## config.mk

```make
export PLATFORM = asap7
export DESIGN_NAME = johnson_seq_ctrl
export DESIGN_NICKNAME = d
export VERILOG_FILES = /design/src/rtl/johnson_seq_pkg.sv /design/src/rtl/johnson_ring.sv /design/src/rtl/johnson_seq_ctrl.sv
export SDC_FILE = /design/constraint.sdc
export NUM_CORES = 1
export LEC_CHECK = 0
export ABC_AREA = 1
export BUFFER_PORTS_ARGS = -buffer_cell BUFx4_ASAP7_75t_R
export CORE_UTILIZATION = 56
export CORNER = TC
export DETAILED_ROUTE_END_ITERATION = 10
export PLACE_DENSITY = 0.87
export SKIP_CTS_REPAIR_TIMING = 1
export SLEW_MARGIN = 20
export SYNTH_ARGS = -nofsm -noshare
export SYNTH_HDL_FRONTEND = slang
export SYNTH_SLANG_ARGS = --single-unit
```

## constraint.sdc

```tcl
# times in ps, capacitances in fF
create_clock -name i_clk -period 570 [get_ports i_clk]
set_clock_uncertainty 10 [all_clocks]
set_input_delay 28.5 -clock i_clk [delete_from_list [all_inputs] [get_ports i_clk]]
set_output_delay 28.5 -clock i_clk [all_outputs]
set_load 0.5 [all_outputs]
```

## src/rtl/johnson_seq_pkg.sv

```systemverilog
// Shared types and Johnson-code helpers for the ring sequencer.
// Helpers take the ring width at run time so one package serves every WIDTH up to MAX_W.
package johnson_seq_pkg;

   localparam int MAX_W = 16;

   typedef enum logic [1:0] {
      IDLE,
      RUN,
      WAIT_STEP,
      DONE
   } seq_state_e;

   // Code k of a w-stage ring: k low ones while filling, then ones draining from the bottom.
   function automatic logic [MAX_W-1:0] johnson_code(input int w, input int k);
      logic [MAX_W-1:0] c;
      c = '0;
      for (int b = 0; b < MAX_W; b++) begin
         if (k <= w) c[b] = (b < k);
         else        c[b] = (b >= k - w) && (b < w);
      end
      return c;
   endfunction

   function automatic logic [2*MAX_W-1:0] johnson_phase(input logic [MAX_W-1:0] q, input int w);
      logic [2*MAX_W-1:0] ph;
      ph = '0;
      for (int k = 0; k < 2*MAX_W; k++) begin
         if (k < 2*w && q == johnson_code(w, k)) ph[k] = 1'b1;
      end
      return ph;
   endfunction

   function automatic logic is_legal_johnson(input logic [MAX_W-1:0] q, input int w);
      return |johnson_phase(q, w);
   endfunction

endpackage

```

## src/rtl/johnson_ring.sv

```systemverilog
// WIDTH-stage twisted-ring register with clear, parallel load and advance.
// Priority: i_srst > clr > ld > en.
module johnson_ring #(
   parameter int WIDTH = 4
) (
   input  logic             i_clk,
   input  logic             i_srst,
   input  logic             en,
   input  logic             clr,
   input  logic             ld,
   input  logic [WIDTH-1:0] ld_val,
   output logic [WIDTH-1:0] q
);

   always_ff @(posedge i_clk) begin
      if (i_srst)      q <= '0;
      else if (clr)    q <= '0;
      else if (ld)     q <= ld_val;
      else if (en)     q <= {q[WIDTH-2:0], ~q[WIDTH-1]};
   end

endmodule

```

## src/rtl/johnson_seq_ctrl.sv

```systemverilog
// Sequencer that runs a Johnson ring for a programmed number of advances,
// free-running or on request, and resynchronises the ring on illegal codes.
module johnson_seq_ctrl
   import johnson_seq_pkg::*;
#(
   parameter int WIDTH = 4,
   parameter int CNT_W = 8
) (
   input  logic               i_clk,
   input  logic               i_srst,
   input  logic               i_start,
   input  logic [CNT_W-1:0]   i_steps,
   input  logic               i_mode,
   input  logic               i_step_req,
   input  logic               i_abort,
   input  logic               i_load,
   input  logic [WIDTH-1:0]   i_load_val,
   output logic [WIDTH-1:0]   o_q,
   output logic [2*WIDTH-1:0] o_phase,
   output logic               o_busy,
   output logic               o_done,
   output logic [CNT_W-1:0]   o_remaining,
   output logic               o_err
);

   seq_state_e       state, next_state;
   logic [CNT_W-1:0] remaining;
   logic             err;
   logic [WIDTH-1:0] q;
   logic             illegal, start_ok, advance, ring_ld;

   johnson_ring #(.WIDTH(WIDTH)) u_ring (
      .i_clk  (i_clk),
      .i_srst (i_srst),
      .en     (advance),
      .clr    (illegal),
      .ld     (ring_ld),
      .ld_val (i_load_val),
      .q      (q)
   );

   // An illegal ring code blocks every other action in the same cycle.
   always_comb begin
      illegal  = !is_legal_johnson(MAX_W'(q), WIDTH);
      start_ok = (state == IDLE) && i_start && !illegal;
      ring_ld  = (state == IDLE) && i_load && !i_start && !illegal;
      advance  = !illegal && !i_abort && (remaining != '0) &&
                 ((state == RUN) || ((state == WAIT_STEP) && i_step_req));
   end

   always_ff @(posedge i_clk) begin
      if (i_srst) state <= IDLE;
      else        state <= next_state;
   end

   always_comb begin
      next_state = state;
      unique case (state)
         IDLE: begin
            if (start_ok) begin
               if (i_steps == '0) next_state = DONE;
               else if (i_mode)   next_state = WAIT_STEP;
               else               next_state = RUN;
            end
         end
         RUN, WAIT_STEP: begin
            if (illegal || i_abort || remaining == '0)          next_state = DONE;
            else if (advance && remaining == CNT_W'(1))         next_state = DONE;
         end
         DONE:    next_state = IDLE;
         default: next_state = IDLE;
      endcase
   end

   // Step counter and sticky error; a fresh run clears the error.
   always_ff @(posedge i_clk) begin
      if (i_srst) begin
         remaining <= '0;
         err       <= 1'b0;
      end else begin
         if (illegal)       err <= 1'b1;
         else if (start_ok) err <= 1'b0;
         if (start_ok)      remaining <= i_steps;
         else if (advance)  remaining <= remaining - CNT_W'(1);
      end
   end

   always_comb begin
      o_q         = q;
      o_phase     = (2*WIDTH)'(johnson_phase(MAX_W'(q), WIDTH));
      o_busy      = (state == RUN) || (state == WAIT_STEP);
      o_done      = (state == DONE);
      o_remaining = remaining;
      o_err       = err;
   end

endmodule

```

==> results.md, run 1 <==
Worst setup path:
- The critical path crosses 8 cells after its start point.
- The critical path startpoint category is a flip-flop.
- The critical path capture point type is a flip-flop.
- The master of the slowest instance on the critical path is DFFHQNx1.
- In this run the worst setup path terminates at o_remaining[3].
- In this run the critical register-to-register path is launched from u_ring.q[1].
- Traced cell by cell, the critical path runs through NOR2x2 > INVx2 > AOI21x1 > OAI21x1 > NOR2x2 > AOI21x1 > NOR2x1 > NOR2x2.
- The number of buffers and inverters on the critical path is 1.
- The data required time at the worst endpoint is 594 ps.
- The reg2reg setup slack is 202 ps.
- The worst reg2reg path depth is 8.
- The setup path with the least slack is of type reg2reg.
- The family with the most delay on the worst path is compound AO/OA/AOI/OAI gates.
- Along the worst path, the maximum fanout reaches 8.
- The most common cell type on the critical path is NOR2x2.
- The largest single stage delay on the critical path is 108 ps.
- The end of the worst register-to-register path is o_remaining[3].
- The startpoint of the worst setup timing path is u_ring.q[1].
- Data on the critical path arrives at its endpoint at 392 ps.

GRT:
- Entering global routing, the biggest net connects 10 pins.
- The global-route wire length before repair is 759 um.
- The via count of the first global-routing pass is 1765.
- Global routing used 8.40% of the available tracks.
- After global routing the overflow that remains totals 0.

Final layout:
- The sequential cells in the finished layout cover a total of 4.37 um^2.
- The footprint of the multi-input gates is 16.7 um^2.
- 0 antenna diodes ended up in the layout.
- The signed area change from the synthesized netlist to the final layout is 22.0%.
- The final cell count without fillers is 289.
- After filler insertion, the fill cell instance count of the layout stands at 241.
- For this run, the post-layout net count is 263.
- The share of final-layout standard cells stronger than drive strength 1 is 30.9%.

Timing:
- The hold violation count in the final report is 0.
- The share of the cycle needed by the critical path after routing is 64.5%.
- Setup repair after global routing left no endpoint under its margin.
- The minimum clock period is 368 ps.
- The total negative slack for setup checks is 0 ps.
- Measured against its own limit, the worst slew margin works out to 61.5%.
- The tightest hold path in the finished design has a slack of 2.84 ps.
- The final count of negative-setup-slack endpoints is 0.
- Timing would allow up to 2720 MHz.
- The number of max-slew violations in the final report is 0.
- For the pin with the worst max-slew slack, the measured transition is 123 ps.

Clocking:
- The deepest clock path buffer count is 2.
- Counting every sink on the clock net gives 15.
- CTS placed an instance of BUFx2 at the clock tree root.
- The clock-pin slew on the worst setup and hold paths is 29 ps.
- In this run the number of H-tree levels came out at 1.
- The number of clock buffers added by TritonCTS is 3.
- The latest clock arrival within the worst-skew pair is 46 ps.
- TritonCTS built the clock tree.

Place:
- After legalization and detailed placement, the total HPWL measured 388 um.
- Input and output buffers added on the ports amount to 41.
- The total instance count after detailed placement is 284.
- The weighted congestion reported at the end of routability-driven placement is 0.494.

Synth:
- For this run, the leading register cell type out of synthesis is DFFHQNx1.
- The post-synthesis instance area is 23.6 um^2.
- The compound-gate portion of the synthesized area is 25.9%.
- For this run, the number of Yosys warnings is 1.
- Counting every instance in the synthesized netlist gives 203.
- The fraction of the mapped netlist area in simple logic gates is 43.0%.
- In this run, synthesis produced a sequential element count of 15.
- A synthesized cell averages 0.116 um^2.
- The xor and xnor fraction of the mapped netlist area is 2.04%.
- In this run, distinct cell masters in the synthesized netlist total 27.
- In the synthesized netlist the async set-or-reset flop fraction comes to 0%.
- The sequential fraction of the synthesis area is 18.6%.
- The main combinational cell family by area after synthesis is simple AND/OR/NAND/NOR gates.
- Of the total synthesized cell area, the portion taken by full adders, half adders and majority gates is 0%.
- Synthesis produced a netlist with a net count of 222.

Pwr:
- In this run the power density over the cells is 11800 nW/um^2.
- The leakage power total is 24.7 nW.
- The worst-case vdd ir drop is 0.00360 V.
- Overall power consumption after layout is estimated at 339 uW.

Routing:
- The sum of M4 wire segment lengths after detailed routing is 35 um.
- In this run the remaining antenna-violating nets after routing total 0.
- The DRC violation total after the first TritonRoute iteration is 31.
- The detailed router put a total of 167 um of wire on M2.
- In the routed layout, each cell is associated on average with a via count of 6.19.
- After detailed routing, the M3 layer carries 228 um of wire.
- The average wire length per cell after detail routing is 1.55 um.
- For this block, the via count after detailed routing is 1790.
- The first detailed-routing pass took 2 iterations.
- The number of remaining DRC errors is 0.
- For this block, the routed nets add up to 449 um of wire.

Status:
- The run finished with clean final reports.

Run:
- The max capacitance violation total is 0.

Die:
- The area of the placeable core is 39.9 um^2.
- The initial utilization of the core area, before any placement, comes to 59.1%.
- The floorplan step set the die width to 8.49 um.
- In this run the core area contains 23 standard-cell rows.
- The count of pins on the block boundary is 42.
- The floorplan step defined a die boundary enclosing 72.0 um^2.
- The die is 8.49 um tall.

Worst hold path:
- The min-delay analysis places its worst path in the category in2reg.
worst reg2reg max path: stages, from the launching register on:
cell      delay (ps)
DFFHQNx1         108
NOR2x2            36
INVx2             17
AOI21x1           17
OAI21x1           51
NOR2x2            30
AOI21x1           44
NOR2x1            32
NOR2x2            14
Yosys cell counts, types with 3 or more instances:
| master | count | share of area [%] |
|---|---|---|
| NAND2x1 | 29 | 11 |
| INVx1 | 25 | 4.6 |
| OAI21x1 | 24 | 12 |
| AOI21x1 | 22 | 11 |
| NOR2x1 | 20 | 7.4 |
| DFFHQNx1 | 15 | 19 |
| NAND3x1 | 15 | 10 |
| AND3x1 | 13 | 4.8 |
| NOR2x2 | 8 | 4.9 |
| INVx2 | 4 | 0.99 |
| AND2x2 | 3 | 1.1 |
| BUFx6f | 3 | 1.9 |
| NAND2x2 | 3 | 1.9 |
cell usage in the layout, fill, tap and decap left out:
cell type and instances:
OAI21x1 24, NAND2x1 29, OR4x1 2, AO31x2 1
XNOR2x2 1, NOR3x1 1, INVx8 1, AND3x1 13
BUFx10 1, BUFx4 41, AND2x2 3, DFFHQNx1 15
NOR2x1 20, INVx3 1, NAND3x1 15, OA211x2 1
XOR2x2 2, INVx2 4, INVx4 1, INVx1 25
AOI21x1 22, NOR2x2 8, OA21x2 2, OR2x2 1
AO21x1 2, BUFx2 4, NAND2x2 3
stage by stage:
step / setup slack, ps / util, % / instance area (um^2)
floorplan: 265 / - / 23.6
global placement: 208 / 70.8 / 28.3
detailed placement: 202 / 70.8 / 28.3
CTS: 204 / 71.9 / 28.7
global route: 187 / 72.0 / 28.8
finish: 202 / 72.0 / 28.8
cell type report:
class                   instances  share of cell area, %
clock buffers                   4                   1.47
repair buffers                 42                   14.8
flip-flops and latches         15                   15.2
inverters                      32                   5.68
multi-input cells             150                   58.2
well taps                      46                   4.67
power breakdown:
group | switching, mW | internal (mW) | leakage (nW)
sequential | 0.0166 | 0.0514 | 3.37
clock | 0.0114 | 0.0128 | 0.512
combinational | 0.152 | 0.0946 | 20.8
total | 0.180 | 0.159 | 24.7
metal layers:
metal  vias to the layer above  track usage [%]  part of all wire (%)
M4                          31             2.56                   7.8
M6                           0                0                     0
M1                         737                -                     -
M5                           0             2.06                   3.8
M2                         930             18.2                    37
M7                           -                0                     0
M3                          92             17.7                    51
worst min path at each step:
| stage | cells past startpoint | endpoint | slack (ps) | start |
|---|---|---|---|---|
| after CTS | 2 | state[1] | -13 | i_srst |
| after floorplan | 1 | o_remaining[7] | 13 | i_srst |
| final | 3 | o_remaining[7] | 3 | i_srst |
| after detailed placement | 2 | state[1] | 40 | i_srst |
| after global routing | 3 | o_remaining[7] | 0.5 | i_srst |
| after global placement | 2 | o_remaining[7] | 40 | i_srst |
kinds of logic (layout without fill, tap and decap cells):
group           after synthesis  after routing
simple gates                 95             95
buf+inv                      38             78
flops                        15             15
compound gates               52             52
xor+xnor                      3              3
flip-flops by register name, indices dropped and copies added, names as in the netlist:
signal / count
o_err: 1
state: 2
u_ring.q: 4
o_remaining: 8
Note: power is estimated with default switching activity, not from simulation.
==> run 2, diff against run 1 <==
--- a/config.mk
+++ b/config.mk
@@ -5,12 +5,12 @@
 export SDC_FILE = /design/constraint.sdc
 export NUM_CORES = 1
 export LEC_CHECK = 0
-export ABC_AREA = 1
+export ABC_AREA = 0
 export BUFFER_PORTS_ARGS = -buffer_cell BUFx4_ASAP7_75t_R
-export CORE_UTILIZATION = 56
+export CORE_UTILIZATION = 53
 export CORNER = TC
 export DETAILED_ROUTE_END_ITERATION = 10
-export PLACE_DENSITY = 0.87
+export PLACE_DENSITY = 0.85
 export SKIP_CTS_REPAIR_TIMING = 1
 export SLEW_MARGIN = 20
 export SYNTH_ARGS = -nofsm -noshare
==> constraint.sdc (replaced) <==
# times in ps, capacitances in fF
create_clock -name i_clk -period 383 [get_ports i_clk]
set_clock_uncertainty 10 [all_clocks]
set_input_delay 19.15 -clock i_clk [delete_from_list [all_inputs] [get_ports i_clk]]
set_output_delay 19.15 -clock i_clk [all_outputs]
set_load 0.5 [all_outputs]
==> run 2 against run 1 <==
  * Routed wire length is 6.7% lower
  * Highest routed layer unchanged
  * Sequential share of layout area is 2.7 points higher
  * Critical endpoint is now o_remaining[4]
  * First-iteration DRC count is 90% higher
==> results.md, run 2 <==
Status:
- The run finished with clean final reports.

Worst setup path:
- The data required time at the worst endpoint is 406 ps.
- On the worst path, the slowest cell contributes a delay of 91 ps.
- The reg2reg setup slack is 52 ps.
- Along the worst path, the maximum fanout reaches 15.
- The worst reg2reg path depth is 6.
- Walking the worst path, the cells encountered are OR2x2 > AO211x2 > AOI22x1 > BUFx3 > AND2x2 > AO221x1.
- The end of the worst register-to-register path is o_remaining[4].
- At the worst endpoint, the arrival time is 354 ps.
- The master of the slowest instance on the critical path is DFFHQNx1.
- The worst register-to-register path begins at u_ring.q[1].
- The worst setup path is launched from a flip-flop.
- The critical path capture point type is a flip-flop.
- The setup path with the least slack is of type reg2reg.

Place:
- Including well taps, the total number of placed cells is 239.
- At the end of routability-driven placement, the weighted congestion stood at 0.489.
- The sum of net half-perimeters after detailed placement is 341 um.
- The number of I/O port buffers is 41.
- Before CTS, the worst setup slack after placement is 56.0 ps.

Timing:
- Headroom to the max-slew limit came out at 62.5%.
- The minimum clock period is 331 ps.
- The maximum frequency from static timing analysis is 3020 MHz.
- The number of max-slew violations in the final report is 0.
- The final-layout worst hold slack is 9.69 ps.
- The final count of negative-setup-slack endpoints is 0.
- For the final routed database, the setup TNS stands at 0 ps.
- The share of the cycle needed by the critical path after routing is 86.5%.
- Setup repair after global routing left no endpoint under its margin.
- The hold violation count in the final report is 0.
- For the pin with the worst max-slew slack, the measured transition is 120 ps.
- The post-layout worst setup margin is 51.9 ps.

Pwr:
- The leakage power total is 22.2 nW.
- Dividing total power by cell area gives a power density of 17700 nW/um^2.
- The total design power is 433 uW.
- The worst-case vdd ir drop is 0.00528 V.

GRT:
- Across every metal layer, demand over resource in global routing totals 7.92%.
- Entering global routing, the biggest net connects 18 pins.
- The via count of the first global-routing pass is 1609.
- After global routing the overflow that remains totals 0.
- The first global-routing pass estimated 676 um of wire.

Die:
- For this design the top-level I/O count stands at 42.
- Once the floorplan was initialized, standard cells occupied 55.2% of the core.
- The die is 8.12 um tall.
- The cell row count is 22.
- The area of the placeable core is 35.9 um^2.
- The die is 8.12 um wide.
- The die area is 65.9 um^2.

Final layout:
- The number of diodes is 0.
- The final cell count without fillers is 247.
- The post-layout net count is 223.
- In the layout the commonest cells are 41 x BUFx4, 20 x INVx1, 17 x AND2x2.
- The register with the most flip-flops in the layout has 8 of them.
- The most common cell after layout, fill and taps aside is BUFx4.
- The share of final-layout standard cells stronger than drive strength 1 is 45.8%.
- The signed area change from the synthesized netlist to the final layout is 23.5%.

Routing:
- In the routed design, unresolved DRC markers number 0.
- The routed design has 419 um of wire.
- The count of nets left with antenna violations once routing finished came out at 0.
- The vias per cell is 6.70.
- The average wire length per cell after detail routing is 1.70 um.
- In this run, the number of DRC markers left after iteration 0 of detailed routing was 59.
- The pre-antenna-repair detailed-routing pass consisted of 2 iterations.
- The number of vias after detailed routing is 1654.

Synth:
- The cell with the most instances after synthesis is INVx1.
- The fraction of synthesized cell area taken by the top area cell type is 22.1%.
- The post-synthesis instance area is 19.8 um^2.
- The average instance area after synthesis is 0.119 um^2.
- For this run, asynchronously set or reset flops after synthesis account for 0%.
- For this run, the leading register cell type out of synthesis is DFFHQNx1.
- Synthesis instantiated 35 different standard cells from the library.
- Counting flops and latches in the post-synthesis netlist gives 15.
- The commonest cells after synthesis are 20 x INVx1, 17 x AND2x2, 15 x DFFHQNx1.
- The synthesized netlist net count is 185.
- In the post-synthesis netlist, the biggest area contributors are DFFHQNx1 22%, AND2x2 7.5%, AND3x1 6.2%, AOI211x1 6.2%, AND4x1 5.1%.
- For this run, the number of Yosys warnings is 1.
- The cell accounting for the most synthesized area is DFFHQNx1.
- The cell count after synthesis came out at 166.
- The sequential fraction of the synthesis area is 22.1%.

Clocking:
- The deepest clock path buffer count is 2.
- The clock root buffer master is BUFx2.
- For this design, the sink count on the clock tree is 15.
- Buffers inserted during clock tree synthesis total 3.
- The clock-pin slew on the worst setup and hold paths is 26 ps.
- The latest clock arrival within the worst-skew pair is 44 ps.
- The level count of the clock H-tree is 1.
- TritonCTS built the clock tree.

Run:
- The max capacitance violation total is 0.

Worst hold path:
- The depth of the worst hold-timing path is 3.
- The worst hold path terminates at u_ring.q[3].
- The path class of the tightest hold or removal check is in2reg.
- The launch point of the worst hold path is i_load_val[3].
==> run 2: changes by cell type in the layout (fill, tap and decap cells not counted), moves of 6 or more <==
cell      delta
AND2x2      +14
AND4x1      +10
AO32x1       +6
AOI211x1     +7
AOI21x1     -18
NAND2x1     -25
NAND3x1     -15
NOR2x1      -17
NOR2x2       -7
OAI21x1     -22
OR3x1        +7
==> run 2: cell families after synthesis <==
kind of cell	synth area share [%]
xor gates and xnor gates	0.809
AOI/OAI and AO/OA	27.8
and+or+nand+nor	36.8
buffers and inverters	12.5
DFF	22.1
==> run 2: report_power, final <==
group / switching (mW) / leakage [nW] / internal, mW
Sequential: 0.0376 / 3.36 / 0.0811
Clock: 0.0151 / 0.273 / 0.0106
Combinational: 0.134 / 18.6 / 0.154
==> run 2: cell type report <==
class / instances / area, um^2
multi-input cells: 116 / 13.0
fillers: 188 / 11.4
repair buffers: 46 / 4.56
flip-flops and latches: 15 / 4.37
well taps: 44 / 1.28
inverters: 22 / 0.991
clock buffers: 4 / 0.292
==> run 2: worst max path at each step <==
stage,depth (start not counted),slack (ps),from,endpoint
floorplan,8,110,u_ring.q[1],o_remaining[6]
global placement,6,64,u_ring.q[1],o_remaining[4]
detailed placement,6,56,u_ring.q[1],o_remaining[4]
CTS,6,57,u_ring.q[1],o_remaining[4]
global route,6,46,u_ring.q[3],o_remaining[4]
finish,6,52,u_ring.q[1],o_remaining[4]
==> run 2: per-stage QoR <==
step / instance area, um^2 / utilization [%]
floorplan: 19.8 / -
global placement: 23.9 / 66.5
detailed placement: 23.9 / 66.5
CTS: 24.2 / 67.3
global route: 24.5 / 68.1
finish: 24.5 / 68.1
==> run 2: routing by layer <==
metal / vias up / GRT usage, % / routed length [um]
M4: 34 / 2.93 / 33
M7: - / 0 / 0
M3: 106 / 15.8 / 213
M1: 671 / - / -
M2: 843 / 16.2 / 143
M5: 0 / 3.93 / 28
M6: 0 / 0 / 0
==> run 2: critical path, delay by kind of cell (launching register included) <==
| kind | cells | cell delay (ps) |
|---|---|---|
| buf+inv | 1 | 41 |
| compound gates | 3 | 112 |
| simple gates | 2 | 63 |
| flops | 1 | 91 |
==> run 3, diff against run 2 <==
--- a/config.mk
+++ b/config.mk
@@ -7,10 +7,12 @@
 export LEC_CHECK = 0
 export ABC_AREA = 0
 export BUFFER_PORTS_ARGS = -buffer_cell BUFx4_ASAP7_75t_R
-export CORE_UTILIZATION = 53
+export CELL_PAD_IN_SITES_DETAIL_PLACEMENT = 1
+export CELL_PAD_IN_SITES_GLOBAL_PLACEMENT = 1
+export CORE_UTILIZATION = 41
 export CORNER = TC
 export DETAILED_ROUTE_END_ITERATION = 10
-export PLACE_DENSITY = 0.85
+export PLACE_DENSITY = 0.86
 export SKIP_CTS_REPAIR_TIMING = 1
 export SLEW_MARGIN = 20
 export SYNTH_ARGS = -nofsm -noshare
==> constraint.sdc (replaced) <==
# times in ps, capacitances in fF
create_clock -name i_clk -period 377 [get_ports i_clk]
set_clock_uncertainty 10 [all_clocks]
set_input_delay 18.85 -clock i_clk [delete_from_list [all_inputs] [get_ports i_clk]]
set_output_delay 18.85 -clock i_clk [all_outputs]
set_load 0.5 [all_outputs]
==> run 3 against run 2 <==
  * Core utilization is 15 points lower
  * Worst setup slack worse by 5.0 ps
  * Worst hold slack worse by 4.3 ps
  * Die area is 22% higher
  * Flip-flop and latch count stayed put
  * Total power is 4.1% higher
  * Critical path depth stayed put
  * Sequential power hardly changed
  * Largest power group unchanged
==> results.md, run 3 (synthesis results as in run 2) <==
GRT:
- The global-route total usage across every layer is 7.38%.
- The pin count of the biggest net entering global routing is 18.
- The global-route wire length before repair is 750 um.
- The layer flagged by global routing as most heavily used is M3.
- The via count of the first global-routing pass is 1735.
- Global routing consumed, on the M3 layer, 16.2% of the routing resources.
- Global routing consumed, on the M4 layer, 2.41% of the routing resources.
- The total overflow left after global routing is 0.
- In the global route stage, M2 resource usage came out at 13.9%.

Place:
- Port buffering added 41 buffers.
- The HPWL after detailed placement is 383 um.
- The placed standard-cell area is 24.1 um^2.
- The congestion estimate from routability-driven global placement came to 0.492.
- Including well taps, the total number of placed cells is 245.
- Prior to clock tree synthesis, the placed netlist has a worst setup slack of 51.7 ps.

Pwr:
- The worst-case vdd ir drop is 0.00399 V.
- For this design the static power due to leakage is 22.5 nW.
- Dividing total power by cell area gives a power density of 18200 nW/um^2.
- The total design power is 451 uW.

Timing:
- Adding up every negative setup slack in the final design gives 0 ps.
- Setup repair after global routing left no endpoint under its margin.
- The hold violation count in the final report is 0.
- Final hold analysis gives a worst-case slack of 5.38 ps.
- The number of max-slew violations in the final report was 0.
- For this run, the top clock speed supported by timing is 3030 MHz.
- Measured against its own limit, the worst slew margin works out to 61.8%.
- The worst path meets setup with 46.9 ps of slack.
- Setup violations remaining at the end of the flow were counted as 0.
- The slew at the pin with the worst max-slew slack is 122 ps.
- After layout, the minimum clock period comes to 330 ps.
- The share of the cycle needed by the critical path after routing is 87.6%.

Final layout:
- The most common cell after layout, fill and taps aside is BUFx4.
- The library cells used most frequently in the layout, excluding fill and tap cells, are 41 x BUFx4, 20 x INVx1, 17 x AND2x2.
- The post-layout net count is 223.
- The signed area change from the synthesized netlist to the final layout is 25.0%.
- After routing the design area is 24.8 um^2.
- The repair_antennas step left the layout with diodes totalling 0.
- The share of the core filled with cells is 53.1%.
- The register with the most flip-flops in the layout has 8 of them.
- The count of cells in the finished layout, fillers not included, comes to 253.
- The share of final-layout standard cells stronger than drive strength 1 is 45.8%.

Clocking:
- The deepest clock path buffer count is 2.
- The CTS tree is built.
- The clock drives 15 sinks.
- The number of buffers added by the clock tree synthesis step is 3.
- The level count of the clock H-tree is 1.
- The clock-pin slew on the worst setup and hold paths is 31 ps.
- The latest clock arrival within the worst-skew pair is 46 ps.
- CTS placed an instance of BUFx2 at the clock tree root.

Status:
- The flow ran to the end, and the final reports show no timing, DRC or antenna violations.

Routing:
- Dividing the detail-routed wire length by the instance count gives 1.85 um.
- After detailed routing, the number of vias per cell comes to 6.51.
- In the routed design, unresolved DRC markers number 0.
- The count of TritonRoute iterations in the first routing pass is 2.
- The final route contains 1648 vias.
- The DRC violation total after the first TritonRoute iteration is 47.
- The remaining antenna violation count is 0.
- The total length of routed wires is 468 um.

Worst setup path:
- The critical path goes through OR2x2 > AO211x2 > AOI22x1 > BUFx3 > AO21x1 > AO32x1.
- The startpoint-to-endpoint class of the critical path is reg2reg.
- Data arrives at the worst endpoint at 352 ps.
- Of all nets on the critical path, the largest fanout is 12.
- The master of the slowest instance on the critical path is DFFHQNx1.
- On the worst path, the slowest cell contributes a delay of 92 ps.
- STA puts the critical path data required time at 399 ps.
- Together, buffers and inverters on the worst path number 1.
- In this design, the largest share of critical-path delay is due to compound AO/OA/AOI/OAI gates.
- STA classifies the critical path endpoint as a flip-flop.
- The critical path startpoint category is a flip-flop.

Worst hold path:
- The path class of the tightest hold or removal check is in2reg.

Die:
- After floorplanning, the core was divided into 25 placement rows.
- The die area is 80.2 um^2.
- From bottom edge to top edge, the die measures 8.95 um.
- The initial core utilization is 42.5%.
- The floorplan step set the die width to 8.95 um.
- The core region is 46.7 um^2.
- During I/O placement, the number of pins put on the boundary was 42.

Run:
- The tool flagged a number of max-cap violations equal to 0.
[run 3: cell types whose count changed in the layout (fill, tap and decap cells not counted)]
cell	before	now
BUFx2	8	7
BUFx10	0	1
[run 3: layout make-up]
class                      count  area [um^2]
tap                           50         1.46
multi-input combinational    116         13.0
timing repair buffer          46         4.56
sequential                    15         4.37
fill                         353         21.9
clock buffer                   4        0.423
inverter                      22        0.991
[run 3: final timing paths]
kind	from	to	slack, ps	cells after the start
setup reg to reg	u_ring.q[1]	u_ring.q[3]	47	6
hold reg to reg	o_err	o_err	48	1
setup / recovery	u_ring.q[1]	u_ring.q[3]	47	6
hold / removal	i_steps[0]	o_remaining[0]	5	3
[run 3: power by group]
group	internal [mW]	total [mW]	switching, mW
combinational	0.157	0.294	0.137
clock	0.0193	0.0361	0.0168
sequential	0.0823	0.120	0.0381
[run 3: worst reg2reg max path, delay by kind of cell (launching register included)]
family | cells | stage delay [ps]
buf+inv | 1 | 44
compound gates | 4 | 126
flops | 1 | 92
simple gates | 1 | 45
[run 3: layer usage]
metal,routed length [um],up-vias
M6,0,0
M5,30,0
M1,-,671
M4,30,37
M7,0,-
M2,162,869
M3,244,71
